$ cat src/rtl/mem_port_arbiter.sv
// Sequences IF and DM requests onto the single MMU port; DM has priority, with a run limit so a pending fetch still gets through.
// Latency: grant 1 cycle after request, ack 1 cycle after mmu_done; requesters hold until ack, and mmu_* stay frozen until mmu_done.
module mem_port_arbiter #(
    parameter int ADDR_W    = 32,
    parameter int DATA_W    = 32,
    parameter int MAX_D_RUN = 4
) (
    input  logic              clk,
    input  logic              rst,
    input  logic              if_req,
    input  logic [ADDR_W-1:0] if_addr,
    output logic [DATA_W-1:0] if_rdata,
    output logic              if_ack,
    input  logic              dm_req,
    input  logic              dm_we,
    input  logic              dm_byte,
    input  logic [ADDR_W-1:0] dm_addr,
    input  logic [DATA_W-1:0] dm_wdata,
    output logic [DATA_W-1:0] dm_rdata,
    output logic              dm_ack,
    output logic              mmu_req,
    output logic              mmu_we,
    output logic              mmu_byte,
    output logic [ADDR_W-1:0] mmu_addr,
    output logic [DATA_W-1:0] mmu_wdata,
    input  logic [DATA_W-1:0] mmu_rdata,
    input  logic              mmu_done,
    output logic [1:0]        grant,
    output logic              busy
);

    typedef enum logic [1:0] {
        S_IDLE   = 2'd0,
        S_BUSY_I = 2'd1,
        S_BUSY_D = 2'd2
    } state_t;

    localparam logic [2:0] RUN_MAX = 3'(MAX_D_RUN);

    state_t     r_state;
    state_t     w_state_nxt;
    logic [2:0] r_run_cnt;
    logic       w_if_elig;
    logic       w_dm_elig;
    logic       w_grant_if;
    logic       w_grant_dm;
    logic       w_done;

    // A request still held during its own ack cycle must not win a second grant.
    assign w_if_elig  = if_req & ~if_ack;
    assign w_dm_elig  = dm_req & ~dm_ack;
    assign w_grant_if = (r_state == S_IDLE) & w_if_elig & (~w_dm_elig | (r_run_cnt == RUN_MAX));
    assign w_grant_dm = (r_state == S_IDLE) & w_dm_elig & ~w_grant_if;
    assign w_done     = (r_state != S_IDLE) & mmu_done;

    always_ff @(posedge clk) begin
        if (!rst) begin
            r_state <= S_IDLE;
        end else begin
            r_state <= w_state_nxt;
        end
    end

    always_comb begin
        w_state_nxt = r_state;
        case (r_state)
            S_IDLE: begin
                if (w_grant_dm) begin
                    w_state_nxt = S_BUSY_D;
                end else if (w_grant_if) begin
                    w_state_nxt = S_BUSY_I;
                end
            end
            S_BUSY_I, S_BUSY_D: begin
                if (mmu_done) begin
                    w_state_nxt = S_IDLE;
                end
            end
            default: w_state_nxt = S_IDLE;
        endcase
    end

    always_ff @(posedge clk) begin
        if (!rst) begin
            mmu_req   <= 1'b0;
            mmu_we    <= 1'b0;
            mmu_byte  <= 1'b0;
            mmu_addr  <= '0;
            mmu_wdata <= '0;
            if_ack    <= 1'b0;
            dm_ack    <= 1'b0;
            if_rdata  <= '0;
            dm_rdata  <= '0;
            grant     <= 2'b00;
            busy      <= 1'b0;
            r_run_cnt <= 3'd0;
        end else begin
            if_ack <= 1'b0;
            dm_ack <= 1'b0;
            if (w_grant_dm) begin
                mmu_req   <= 1'b1;
                mmu_we    <= dm_we;
                mmu_byte  <= dm_byte;
                mmu_addr  <= dm_addr;
                mmu_wdata <= dm_wdata;
                grant     <= 2'b10;
                busy      <= 1'b1;
                // Only data wins that actually held off a waiting fetch count toward the limit.
                if (!if_req) begin
                    r_run_cnt <= 3'd0;
                end else if (r_run_cnt != RUN_MAX) begin
                    r_run_cnt <= r_run_cnt + 3'd1;
                end
            end else if (w_grant_if) begin
                mmu_req   <= 1'b1;
                mmu_we    <= 1'b0;
                mmu_byte  <= 1'b0;
                mmu_addr  <= if_addr;
                grant     <= 2'b01;
                busy      <= 1'b1;
                r_run_cnt <= 3'd0;
            end else if (w_done) begin
                mmu_req <= 1'b0;
                grant   <= 2'b00;
                busy    <= 1'b0;
                if (r_state == S_BUSY_I) begin
                    if_rdata <= mmu_rdata;
                    if_ack   <= 1'b1;
                end else begin
                    if (!mmu_we) begin
                        dm_rdata <= mmu_rdata;
                    end
                    dm_ack <= 1'b1;
                end
            end
        end
    end

endmodule

$ cat config.mk
export PLATFORM = asap7
export DESIGN_NAME = mem_port_arbiter
export DESIGN_NICKNAME = d
export VERILOG_FILES = /design/src/rtl/mem_port_arbiter.sv
export SDC_FILE = /design/constraint.sdc
export NUM_CORES = 1
export LEC_CHECK = 0
export BUFFER_PORTS_ARGS = -buffer_cell BUFx2_ASAP7_75t_R
export CAP_MARGIN = 10
export CORE_AREA = 1 1 16.1 16.3
export CORNER = TC
export CTS_BUF_LIST = BUFx4_ASAP7_75t_R
export DETAILED_ROUTE_END_ITERATION = 7
export DIE_AREA = 0 0 17.1 17.3
export GPL_TIMING_DRIVEN = 0
export HOLD_SLACK_MARGIN = 3.0
export PLACE_DENSITY = 0.76
export SYNTH_ARGS = -nofsm -noshare
export SYNTH_HDL_FRONTEND = slang
export SYNTH_SLANG_ARGS = --single-unit
$ cat constraint.sdc
# times in ps, capacitances in fF
create_clock -name clk -period 640 [get_ports clk]
set_input_delay 0 -clock clk [delete_from_list [all_inputs] [get_ports clk]]
set_output_delay 0 -clock clk [all_outputs]
set_load 2 [all_outputs]
### Yosys cells after proc, flatten, opt, wreduce, memory -nomap -nowiden

Cells that the tools add are included.

* input bits: 135
* register bits: 140
* output and inout bits: 136
* logic and storage cells: 71

* reductions and logical operators: 12
* bitwise operators: 17
* add/sub/neg operators: 1
* equal/unequal tests: 7
* muxes and demuxes: 21

Operator list (count)
* 2-to-1 mux 32 bit: 2
* 2-to-1 mux 2 bit: 6
* 2-to-1 mux 3 bit: 4
* inverter 1 bit: 9
* 2-to-1 mux 1 bit: 8
* bitwise AND 1 bit: 7
* inequality test 3 bit (second input constant): 2
* nonzero test 2 bit: 3
* AND reduction 5 bit: 1
* case mux 2 bit (2 select lines): 1
* AND reduction 2 bit: 2
* AND reduction 4 bit: 1
* OR reduction 2 bit: 2
* OR reduction 4 bit: 1
* adder 3 x 1 -> 3 bit (second input constant): 1
* == test 3 bit (second input constant): 1
* inequality test 3 x 2 -> 1 bit (second input constant): 1
* nonzero test 3 bit: 1
* == test 2 x 1 -> 1 bit (second input constant): 1
* == test 2 bit (second input constant): 1
* logical NOT 2 bit: 1
* inequality test 2 bit (second input constant): 1
* OR 1 bit: 1

### Logic depth before layout (Yosys ltp)

Gate-level depths: netlist (run 1).

* depth in word-level cells: 9
* gate-level depth with buffers: 7
* mapped depth without buffers: 4

### Least setup slack after synthesis (run 1)

OpenSTA, ideal clock, no wires.

* path kind: register -> register
* start point: register r_state[0]
* end point: register mmu_wdata[22]
* data required time: 619.9 ps
* setup time: 20.1 ps
* slack: 377.8 ps
* cell stages (with the launch flop): 6
* path buffers: 1
* arrival: 242.1 ps
* clock period less this slack: 262.2 ps
* path through: DFFHQNx1 -> NAND2x2 -> OR5x1 -> NAND2x1 -> BUFx2 -> OA211x2

* cells in the longest elaborated chain, start to end: 5
* elaborated cells on any way between the ends: 6
* those cells by class: bitwise: 5; reduce/logical: 1

RTL lines
* start, declared: line 40 `state_t r_state;`
* start signal, assigned: line 60 `r_state <= w_state_nxt;`
* logical NOT 2 bit (*): line 52, 53
* bitwise AND 1 bit (2 in a row): line 52 `assign w_grant_if = (r_state == S_IDLE) & w_if_elig & (~w_dm_elig | (r_run_cnt == RUN_MAX));`
* inverter 1 bit (no line)
* bitwise AND 1 bit (*): line 53 `assign w_grant_dm = (r_state == S_IDLE) & w_dm_elig & ~w_grant_if;`
* end signal, assigned: line 105 `mmu_wdata <= dm_wdata;`
* end, declared: line 25 `output logic [DATA_W-1:0] mmu_wdata,`

Every way passes the cells marked *; elsewhere a longest branch is shown, timed or not.
A chain may end at the register's enable or synchronous reset.

### Final worst setup path (run 1)

* start point: register r_state[0]
* end point: register mmu_addr[20]

* cells in the longest elaborated chain, start to end: 6
* elaborated cells on any way between the ends: 8
* those cells by class: mux: 1; bitwise: 5; reduce/logical: 2

RTL lines
* logical NOT 2 bit (*): line 52, 53
* bitwise AND 1 bit (2 in a row): line 52
* inverter 1 bit (no line)
* bitwise AND 1 bit: line 53
* 2-to-1 mux 32 bit / nonzero test 2 bit (equally long branches)
* end signal, assigned: line 104 `mmu_addr <= dm_addr;`
* end signal, assigned: line 118 `mmu_addr <= if_addr;`
* end, declared: line 24 `output logic [ADDR_W-1:0] mmu_addr,`

Marked as above.

==> qor.yml, run 1 <==
outcome:
  status: "complete, no violations"
power_and_ir_drop:
  sw_frac_of_total_pct: 29.7
  power_switching_uw: 201
  power_uw: 679
  clkPwrFrac_pct: 24.3
  p_int_uw: 478
  pwr-share-seq_pct: 43.9
  p_leak_nw: 137
  vdd_drop_max_v: 0.00146
  power_density_nw_per_um2: 4700
  combPwrFrac_pct: 31.8
synthesis:
  syn_area_um2: 89.3
  ys_async_sr_fraction_pct: 0
  syn_avg_cell_area_um2: 0.125
  synth_cells: 713
  synth_area_leaders: "DFFHQNx1 46%, OA211x2 13%, OA21x2 7.9%"
  synth_area_leader_cell: "DFFHQNx1"
  synth_fp_nets: 848
  synth_common_cells: "144 x INVx1, 140 x DFFHQNx1, 100 x OA211x2"
  synth_seq_cells: 140
  synth.top_cell.area_share_pct: 45.7
  ys_types: 23
  synth.most_common_cell: "INVx1"
  synth_seq_area_share_pct: 45.7
  synthFlopType: "DFFHQNx1"
  synth_warnings: 1
worst_setup_path:
  slowest_delay_ps: 78
  path_common_cell: "BUFx2"
  critPathArrivalTime_ps: 399
  cp-start-kind: "flop"
  crit_path_cell_trace: "NAND2x2 -> OR5x1 -> BUFx6f -> BUFx3 -> AO32x1 -> BUFx2 -> OA21x2 -> BUFx2"
  crit_slowest_cell: "DFFHQNx1"
  path_class: "reg2reg"
  cp_top_family: "buffers and inverters"
  end_kind: "flop"
  rr_worst_depth: 8
  required_ps: 709
  critPathMaxFanout: 10
  worst-path-stages: 8
  path_buf_inv: 4
clock_tree:
  clk_latency_ps: 75
  cts.repair.resized: 0
  htree_num_levels: 4
  cts_tree: "done"
  clk_pin_slew_worst_paths_ps: 23
  ctsRootBufferMaster: "BUFx4"
  postCtsSetupBuffers: 0
  cts_buffers: 17
  cts.sinks: 140
  cts_buffer_depth: 2
layout:
  final_net_count: 1539
  nFillCells: 1063
  n_antenna_cell: 0
  synthToLayoutAreaGrowth_pct: 61.9
  drive_gt1_share_pct: 68.8
timing:
  final-max-slew-violation-count: 0
  tightest_slew_ps: 67.6
  rsz0062_at_grt: "no"
  hold_viol: 0
  fin_crit_sh_pct: 51.6
  setup_viol: 0
  finalClockSkew_ps: 6.59
  max_slew_margin_pct: 78.9
  setup_tns_ps: 0
  fin_crit_ps: 330
  max_freq_mhz: 3030
floorplanning:
  io_pins: 271
  core_um2: 228
  die_width_um: 17.1
  dieArea_um2: 296
  num_rows: 56
  start_util_pct: 39.2
  die_h_um: 17.3
grt:
  grt_pass1_wl_um: 4180
  grt_max_degree: 17
  grt_overflow: 0
  grt_pass1_vias: 8504
  grt_usage_pct: 10.8
min_path:
  whs_path_depth: 6
  hold_class: "in2reg"
job:
  cap_violations: 0
route:
  first_iter_violations: 190
  num_vias: 9668
  firstDrtPassIters: 4
  antenna_left: 0
  routed_wirelength_um: 3010
  drc: 0
  wire_per_inst_um: 1.97
  viasPerCell: 6.32
place:
  place.gp.congestion: 0.555
  dp_hpwl_um: 1800
  io_buffers: 269
metrics by stage:
step / hold WS, ps / utilization, % / setup slack (ps) / cell area, um^2 / instances
2_1_floorplan: 2.56 / - / 378 / 89.3 / 713
3_3_place_gp: 26.4 / 49.2 / 348 / 112 / 1094
3_5_place_dp: 26.7 / 49.2 / 346 / 112 / 1094
4_1_cts: -38.2 / 57.8 / 330 / 132 / 1353
5_1_grt: 2.82 / 63.5 / 299 / 145 / 1529
6_report: 5.86 / 63.5 / 310 / 145 / 1529
power by group through the flow:
stage	sequential (mW)	combinational [mW]	clock [mW]
6_report	0.298	0.216	0.165
4_1_cts	0.298	0.184	0.166
3_3_place_gp	0.308	0.156	0
5_1_grt	0.299	0.224	0.173
2_1_floorplan	0.307	0.107	0
3_5_place_dp	0.308	0.157	0
cells in the final DEF, fill, tap and decap left out:
master    Yosys  routed
NOR2x1        1       1
OA21x2       69      69
INVx5         0       1
AOI21x1       1       1
INVx2         0       4
BUFx4         0      21
OR4x1         1       1
AO22x1        1       1
BUFx6f        3       3
BUFx2        55     727
OA211x2     100     100
INVx6         0       2
AND3x1        4       4
NAND2x1      69      69
NAND2x2       1       1
AND2x2       38      38
AO21x1       34      34
INVx4         0       2
AND4x1        6       6
INVx1       144     144
OR3x1         4       4
AO32x1       33      33
OAI21x1       1       1
INVx3         0       2
OR2x2         2       2
OR5x1         2       2
AND5x1        1       1
DFFHQNx1    140     140
BUFx3         3       3
sequential cells by signal, summed over array words and instances, names as in the netlist, 2 cells and up:
register	count
r_run_cnt	3
if_rdata	32
mmu_addr	32
dm_rdata	32
grant	2
mmu_wdata	32
r_state	2
per-layer routing:
layer / vias up / wire [um] / global-route usage [%]
M7: - / 0 / 0
M6: 0 / 0 / 0
M5: 0 / 114 / 3.01
M4: 154 / 382 / 5.83
M3: 786 / 1500 / 21.5
M2: 4964 / 1010 / 22.5
M1: 3764 / - / -
final cells by class:
cell class | count | area (um^2) | share of cell area [%]
well taps | 112 | 3.27 | 2.26
repair buffers | 672 | 49.0 | 33.9
flip-flops and latches | 140 | 40.8 | 28.2
multi-input cells | 368 | 37.4 | 25.9
inverters | 144 | 6.30 | 4.36
plain buffers | 61 | 4.71 | 3.26
clock buffers | 21 | 2.14 | 1.48
clock inverters | 11 | 0.889 | 0.615
repair_timing:
action,4_1_cts,5_1_grt
hold endpoints to repair,139,75
hold buffers,227,176
endpoints found under the setup margin,0,0
logic make-up after synthesis:
family	after synthesis	share of synthesized area, %
AOI/OAI and AO/OA	239	29.0
buffers and inverters	205	12.3
DFF	140	45.7
and+or+nand+nor	129	12.9
worst min-delay path, delay by kind of cell:
family	cells	cell delay (ps)
compound gates	1	9
buf+inv	4	67
simple gates	1	19
path summary, 6_finish.rpt:
path                                start                         to  slack, ps
setup / recovery  r_state[0]$_SDFFE_PN0P_  mmu_addr[20]$_SDFFE_PN0P_        310
hold / removal                   mmu_done    r_state[1]$_SDFFE_PN0P_          6
setup reg to reg  r_state[0]$_SDFFE_PN0P_  mmu_addr[20]$_SDFFE_PN0P_        310
hold reg to reg     grant[0]$_SDFFE_PP0P_      grant[0]$_SDFFE_PP0P_         81
No activity file was read; power rests on OpenSTA's default activity.
==> inputs of run 2 (changes only) <==
==> constraint.sdc (replaced) <==
# times in ps, capacitances in fF
create_clock -name clk -period 330 [get_ports clk]
set_input_delay 0 -clock clk [delete_from_list [all_inputs] [get_ports clk]]
set_output_delay 0 -clock clk [all_outputs]
set_load 2 [all_outputs]
==> run 2 against run 1 <==
Power increased by 93%. Cell area about the same. Routed wire length rose by 1.7%. Sequential share of layout area hardly changed. Setup slack lost 290 ps. Combinational power rose by 90%. Die area did not move. First-iteration DRC count fell by 9.5%.
==> qor.yml, run 2 (synthesis results as in run 1) <==
worst_setup_path:
  slowest_delay_ps: 78  # about the same
  cp_top_family: "simple AND/OR/NAND/NOR gates"  # was buffers and inverters
  cp-start-kind: "flop"  # unchanged
  crit_path_cell_trace: "NAND2x2 -> OR5x1 -> BUFx6f -> BUFx3 -> AO32x1 -> BUFx2 -> OA21x2"  # was NAND2x2 -> OR5x1 -> BUFx6f -> BUFx3 -> AO32x1 -> BUFx2 -> OA21x2 -> BUFx2
  reg2reg_to: "mmu_addr[20]$_SDFFE_PN0P_"  # unchanged
  critPathMaxFanout: 10  # unchanged
  required_ps: 399  # was 709 ps
  reg2reg_slack_ps: 16  # was 310 ps
  critPathArrivalTime_ps: 383  # was 399 ps
  reg2reg_from: "r_state[0]$_SDFFE_PN0P_"  # unchanged
  path_buf_inv: 3  # was 4
  end_kind: "flop"  # unchanged
  path_class: "reg2reg"  # unchanged
  crit_slowest_cell: "DFFHQNx1"  # unchanged
  rr_worst_depth: 7  # was 8
place:
  dp_hpwl_um: 1800  # unchanged
  io_buffers: 269  # unchanged
  place_area_um2: 112  # unchanged
  place.gp.congestion: 0.555  # unchanged
route:
  first_iter_violations: 172  # was 190
  antenna_left: 0  # unchanged
  wire_per_inst_um: 2.00  # was 1.97 um
  drc: 0  # unchanged
  num_vias: 9740  # was 9668
  firstDrtPassIters: 4  # unchanged
  viasPerCell: 6.37  # was 6.32
  routed_wirelength_um: 3060  # was 3010 um
floorplanning:
  start_util_pct: 39.2  # unchanged
  die_width_um: 17.1  # unchanged
  num_rows: 56  # unchanged
  die_h_um: 17.3  # unchanged
  core_um2: 228  # unchanged
  dieArea_um2: 296  # unchanged
  io_pins: 271  # unchanged
timing:
  setup_viol: 0  # unchanged
  max_freq_mhz: 3180  # was 3030 MHz
  fin_crit_ps: 314  # was 330 ps
  fin_crit_sh_pct: 95.3  # was 51.6%
  rsz0062_at_grt: "no"  # unchanged
  setup_tns_ps: 0  # unchanged
  hold_viol: 0  # unchanged
  max_slew_margin_pct: 79.0  # was 78.9%
  tightest_slew_ps: 67.2  # was 67.6 ps
  finalClockSkew_ps: 6.32  # was 6.59 ps
  final-max-slew-violation-count: 0  # unchanged
min_path:
  hold_class: "in2reg"  # unchanged
  worstHoldStart: "mmu_done"  # unchanged
  hold_end: "r_state[1]$_SDFFE_PN0P_"  # unchanged
  whs_path_depth: 6  # unchanged
layout:
  layout_commonest_cell: "BUFx2"  # unchanged
  design_area_um2: 145  # about the same
  synthToLayoutAreaGrowth_pct: 62.0  # was 61.9%
  n_antenna_cell: 0  # unchanged
  final_net_count: 1540  # was 1539
  drive_gt1_share_pct: 68.8  # about the same
  final_cell_mix: "728 x BUFx2, 144 x INVx1, 140 x DFFHQNx1"  # was 727 x BUFx2, 144 x INVx1, 140 x DFFHQNx1
power_and_ir_drop:
  power_density_nw_per_um2: 9050  # was 4700 nW/um^2
  power_mw: 1.31  # was 679 uW
  vdd_drop_max_v: 0.00285  # was 0.00146 V
  p_leak_nw: 136  # was 137 nW
clock_tree:
  clk_pin_slew_worst_paths_ps: 23  # about the same
  ctsRootBufferMaster: "BUFx4"  # unchanged
  cts.sinks: 140  # unchanged
  cts_buffer_depth: 2  # unchanged
  postCtsSetupBuffers: 0  # unchanged
  clk_latency_ps: 75  # about the same
  cts_buffers: 17  # unchanged
  cts_tree: "done"  # unchanged
  htree_num_levels: 4  # unchanged
grt:
  grt_pass1_vias: 8504  # unchanged
  grt_pass1_wl_um: 4180  # unchanged
  grt_max_degree: 17  # unchanged
  grt_overflow: 0  # unchanged
  grt_usage_pct: 10.8  # unchanged
job:
  cap_violations: 0  # unchanged
outcome:
  status: "complete, no violations"  # unchanged
-- run 2: cell count changes in the layout (fill, tap and decap cells not counted), sizes merged --
cell	previous run	this run
BUF	754	755
-- run 2: what timing repair did --
action                    CTS  global route
hold endpoints to repair  139            75
hold buffers              227           177
resized for setup           0             0
-- run 2: worst min-delay path: stages --
cell     delay [ps]
BUFx2            14
BUFx2            17
BUFx2            16
BUFx2            20
OR3x1            19
AOI21x1           9
-- run 2: metal layers --
| metal | global-route usage, % | vias up | wire [um] |
|---|---|---|---|
| M7 | 0 | - | 0 |
| M6 | 0 | 0 | 0 |
| M5 | 3.01 | 0 | 115 |
| M4 | 5.83 | 154 | 395 |
| M3 | 21.5 | 838 | 1530 |
| M2 | 22.5 | 4982 | 1020 |
| M1 | - | 3766 | - |
-- run 2: cell type report --
| cell class | count | area (um^2) |
|---|---|---|
| timing repair buffer | 673 | 49.1 |
| buffer | 61 | 4.71 |
| clock inverter | 11 | 0.889 |
| tap | 112 | 3.27 |
| inverter | 144 | 6.30 |
| multi-input combinational | 368 | 37.4 |
| fill | 1029 | 83.2 |
| sequential | 140 | 40.8 |
| clock buffer | 21 | 2.14 |
-- run 2: worst max path at each step --
stage	from	to	slack, ps	cells past startpoint
floorplan	r_state[0]$_SDFFE_PN0P_	mmu_wdata[22]$_SDFFE_PN0P_	68	5
detailed placement	r_state[0]$_SDFFE_PN0P_	mmu_wdata[24]$_SDFFE_PN0P_	36	5
CTS	r_state[0]$_SDFFE_PN0P_	mmu_wdata[24]$_SDFFE_PN0P_	20	6
finish	r_state[0]$_SDFFE_PN0P_	mmu_addr[20]$_SDFFE_PN0P_	16	7
global route	r_state[0]$_SDFFE_PN0P_	mmu_addr[20]$_SDFFE_PN0P_	4	7
global placement	r_state[0]$_SDFFE_PN0P_	mmu_wdata[22]$_SDFFE_PN0P_	38	5
-- run 2: metrics by stage --
step           hold WS (ps)  util [%]  setup WS, ps  instances
2_1_floorplan          2.56         -          67.8        713
3_3_place_gp           26.4      49.2          38.3       1094
3_5_place_dp           26.7      49.2          35.8       1094
4_1_cts               -38.2      57.8          20.2       1353
5_1_grt                2.82      63.5          4.18       1530
6_report               5.98      63.5          15.7       1530
-- run 2: power by group --
| part | switching, mW | leakage, nW | internal, mW |
|---|---|---|---|
| clock network | 0.193 | 3.50 | 0.127 |
| registers | 0.0182 | 31.4 | 0.559 |
| logic | 0.178 | 101 | 0.233 |
| total | 0.389 | 136 | 0.920 |
==> inputs of run 3 (changes only) <==
--- a/config.mk
+++ b/config.mk
@@ -12,8 +12,6 @@
 export CTS_BUF_LIST = BUFx4_ASAP7_75t_R
 export DETAILED_ROUTE_END_ITERATION = 7
 export DIE_AREA = 0 0 17.1 17.3
-export GPL_TIMING_DRIVEN = 0
-export HOLD_SLACK_MARGIN = 3.0
 export PLACE_DENSITY = 0.76
 export SYNTH_ARGS = -nofsm -noshare
 export SYNTH_HDL_FRONTEND = slang
==> constraint.sdc (replaced) <==
# times in ps, capacitances in fF
create_clock -name clk -period 370 [get_ports clk]
set_input_delay 0 -clock clk [delete_from_list [all_inputs] [get_ports clk]]
set_output_delay 0 -clock clk [all_outputs]
set_load 2 [all_outputs]
==> run 3 against run 2 <==
Routed wire length decreased by 5.4%. Sequential power decreased by 11%. Setup slack got worse by 9.5 ps. Sequential cell count unchanged. Die area unchanged. First-iteration DRC count increased by 4.1%. Clock skew decreased by 1.1 ps. Core utilization decreased by 1.7 points. Largest power group unchanged.
==> qor.yml, run 3 (synthesis results as in run 1) <==
power_and_ir_drop:
  pwr-share-seq_pct: 45.1  # was 44.1%
  vdd_drop_max_v: 0.00280  # was 0.00285 V
  p_leak_nw: 131  # was 136 nW
  power_switching_uw: 342  # was 389 uW
  power_density_nw_per_um2: 8140  # was 9050 nW/um^2
  combPwrFrac_pct: 30.9  # was 31.4%
  sw_frac_of_total_pct: 29.9  # was 29.7%
  p_int_uw: 803  # was 920 uW
  clkPwrFrac_pct: 24.1  # was 24.5%
layout:
  drive_gt1_share_pct: 67.5  # was 68.8%
  n_antenna_cell: 0  # unchanged
  final_cell_mix: "667 x BUFx2, 144 x INVx1, 140 x DFFHQNx1"  # was 728 x BUFx2, 144 x INVx1, 140 x DFFHQNx1
  final_net_count: 1485  # was 1540
  nFillCells: 1021  # was 1029
  layout_commonest_cell: "BUFx2"  # unchanged
  synthToLayoutAreaGrowth_pct: 57.6  # was 62.0%
worst_setup_path:
  path_buf_inv: 2  # was 3
  crit_slowest_cell: "DFFHQNx1"  # unchanged
  cp_top_family: "compound AO/OA/AOI/OAI gates"  # was simple AND/OR/NAND/NOR gates
  cp-start-kind: "flop"  # unchanged
  reg2reg_from: "r_state[1]$_SDFFE_PN0P_"  # was r_state[0]$_SDFFE_PN0P_
  end_kind: "flop"  # unchanged
  reg2reg_slack_ps: 6  # was 16 ps
  path_class: "reg2reg"  # unchanged
  critPathMaxFanout: 66  # was 10
  reg2reg_to: "mmu_addr[10]$_SDFFE_PN0P_"  # was mmu_addr[20]$_SDFFE_PN0P_
  required_ps: 441  # was 399 ps
  worst-path-stages: 6  # was 7
  slowest_delay_ps: 81  # was 78 ps
  critPathArrivalTime_ps: 435  # was 383 ps
  rr_worst_depth: 6  # was 7
  crit_path_cell_trace: "NAND2x2 -> OR5x1 -> BUFx3 -> AO32x1 -> BUFx2 -> OA21x2"  # was NAND2x2 -> OR5x1 -> BUFx6f -> BUFx3 -> AO32x1 -> BUFx2 -> OA21x2
place:
  io_buffers: 270  # was 269
  dp_hpwl_um: 1540  # was 1800 um
  place.gp.congestion: 0.555  # about the same
  dp_slack_ps: 55.3  # was 35.8 ps
route:
  firstDrtPassIters: 4  # unchanged
  first_iter_violations: 179  # was 172
  viasPerCell: 6.50  # was 6.37
  wire_per_inst_um: 1.96  # was 2.00 um
  num_vias: 9581  # was 9740
  drc: 0  # unchanged
  routed_wirelength_um: 2900  # was 3060 um
  antenna_left: 0  # unchanged
clock_tree:
  htree_num_levels: 4  # unchanged
  cts_buffer_depth: 2  # unchanged
  clk_latency_ps: 75  # about the same
  cts.repair.resized: 0  # unchanged
  cts.sinks: 140  # unchanged
  cts_tree: "done"  # unchanged
  cts_buffers: 17  # unchanged
  clk_pin_slew_worst_paths_ps: 26  # was 23 ps
  ctsRootBufferMaster: "BUFx4"  # unchanged
timing:
  finalClockSkew_ps: 5.21  # was 6.32 ps
  fin_crit_ps: 364  # was 314 ps
  setup_viol: 0  # unchanged
  whs_ps: 6.33  # was 5.98 ps
  max_slew_margin_pct: 42.3  # was 79.0%
  worst_slack_ps: 6.15  # was 15.7 ps
  final-max-slew-violation-count: 0  # unchanged
  fin_crit_sh_pct: 98.3  # was 95.3%
  tightest_slew_ps: 185  # was 67.2 ps
  hold_viol: 0  # unchanged
  max_freq_mhz: 2750  # was 3180 MHz
min_path:
  hold_class: "in2reg"  # unchanged
  worstHoldStart: "dm_wdata[7]"  # was mmu_done
  hold_end: "mmu_wdata[7]$_SDFFE_PN0P_"  # was r_state[1]$_SDFFE_PN0P_
  whs_path_depth: 5  # was 6
floorplanning:
  num_rows: 56  # unchanged
  core_um2: 228  # unchanged
  dieArea_um2: 296  # unchanged
  die_width_um: 17.1  # unchanged
  start_util_pct: 39.2  # unchanged
  io_pins: 271  # unchanged
  die_h_um: 17.3  # unchanged
outcome:
  status: "complete, no violations"  # unchanged
grt:
  grt_pass1_wl_um: 3920  # was 4180 um
  grt_max_degree: 93  # was 17
  grt_pass1_vias: 8074  # was 8504
  grt_usage_pct: 10.0  # was 10.8%
  grt_overflow: 0  # unchanged
job:
  cap_violations: 0  # unchanged
run 3: repair_timing:
item / in CTS / in global routing
hold endpoints to repair: 139 / 61
setup buffers: 0 / 0
hold buffers: 216 / 182
run 3: area by class of cell:
| cell class | instances | area [um^2] | area share [%] |
|---|---|---|---|
| Clock buffer | 19 | 1.94 | 1.38 |
| Clock inverter | 12 | 0.919 | 0.653 |
| Inverter | 144 | 6.30 | 4.48 |
| Multi-Input combinational cell | 368 | 37.4 | 26.6 |
| Sequential cell | 140 | 40.8 | 29.0 |
| Tap cell | 112 | 3.27 | 2.32 |
| Timing Repair Buffer | 679 | 50.0 | 35.5 |
run 3: layer usage:
metal	vias to the layer above	part of all wire (%)	wire, um	global-route usage [%]
M1	3655	-	-	-
M2	4928	33	957	21.2
M3	840	50	1460	19.7
M4	158	12	357	5.53
M5	0	4.2	121	2.62
M6	0	0	0	0
M7	-	0	0	0
run 3: worst max-delay path by stage:
| stage | start | to | slack, ps |
|---|---|---|---|
| after CTS | r_state[1]$_SDFFE_PN0P_ | mmu_wdata[17]$_SDFFE_PN0P_ | 40 |
| after global placement | r_state[1]$_SDFFE_PN0P_ | mmu_addr[19]$_SDFFE_PN0P_ | 56 |
| after detailed placement | r_state[1]$_SDFFE_PN0P_ | mmu_addr[6]$_SDFFE_PN0P_ | 55 |
| final | r_state[1]$_SDFFE_PN0P_ | mmu_addr[10]$_SDFFE_PN0P_ | 6 |
| after global routing | r_state[1]$_SDFFE_PN0P_ | mmu_addr[10]$_SDFFE_PN0P_ | -0.2 |
| after floorplan | r_state[0]$_SDFFE_PN0P_ | mmu_wdata[22]$_SDFFE_PN0P_ | 108 |
run 3: power groups by stage:
stage,sequential (mW),clock [mW],combinational [mW]
after detailed placement,0.534,0,0.261
after global placement,0.533,0,0.260
after floorplan,0.532,0,0.185
after CTS,0.515,0.277,0.305
final,0.516,0.276,0.354
after global routing,0.518,0.290,0.366
run 3: metrics by stage:
step                area (um^2)  power, mW  setup TNS, ps  cells  utilization, %
floorplan                  89.3      0.717              0    713               -
global placement            109      0.794              0   1045            47.7
detailed placement          109      0.795              0   1045            47.7
CTS                         127       1.10              0   1292            55.9
global route                141       1.17         -0.231   1474            61.7
finish                      141       1.15              0   1474            61.7
run 3: worst reg2reg max path, stage delays in order, from the launching register on:
cell	delay [ps]
DFFHQNx1	81
NAND2x2	24
OR5x1	56
BUFx3	55
AO32x1	101
BUFx2	21
OA21x2	23
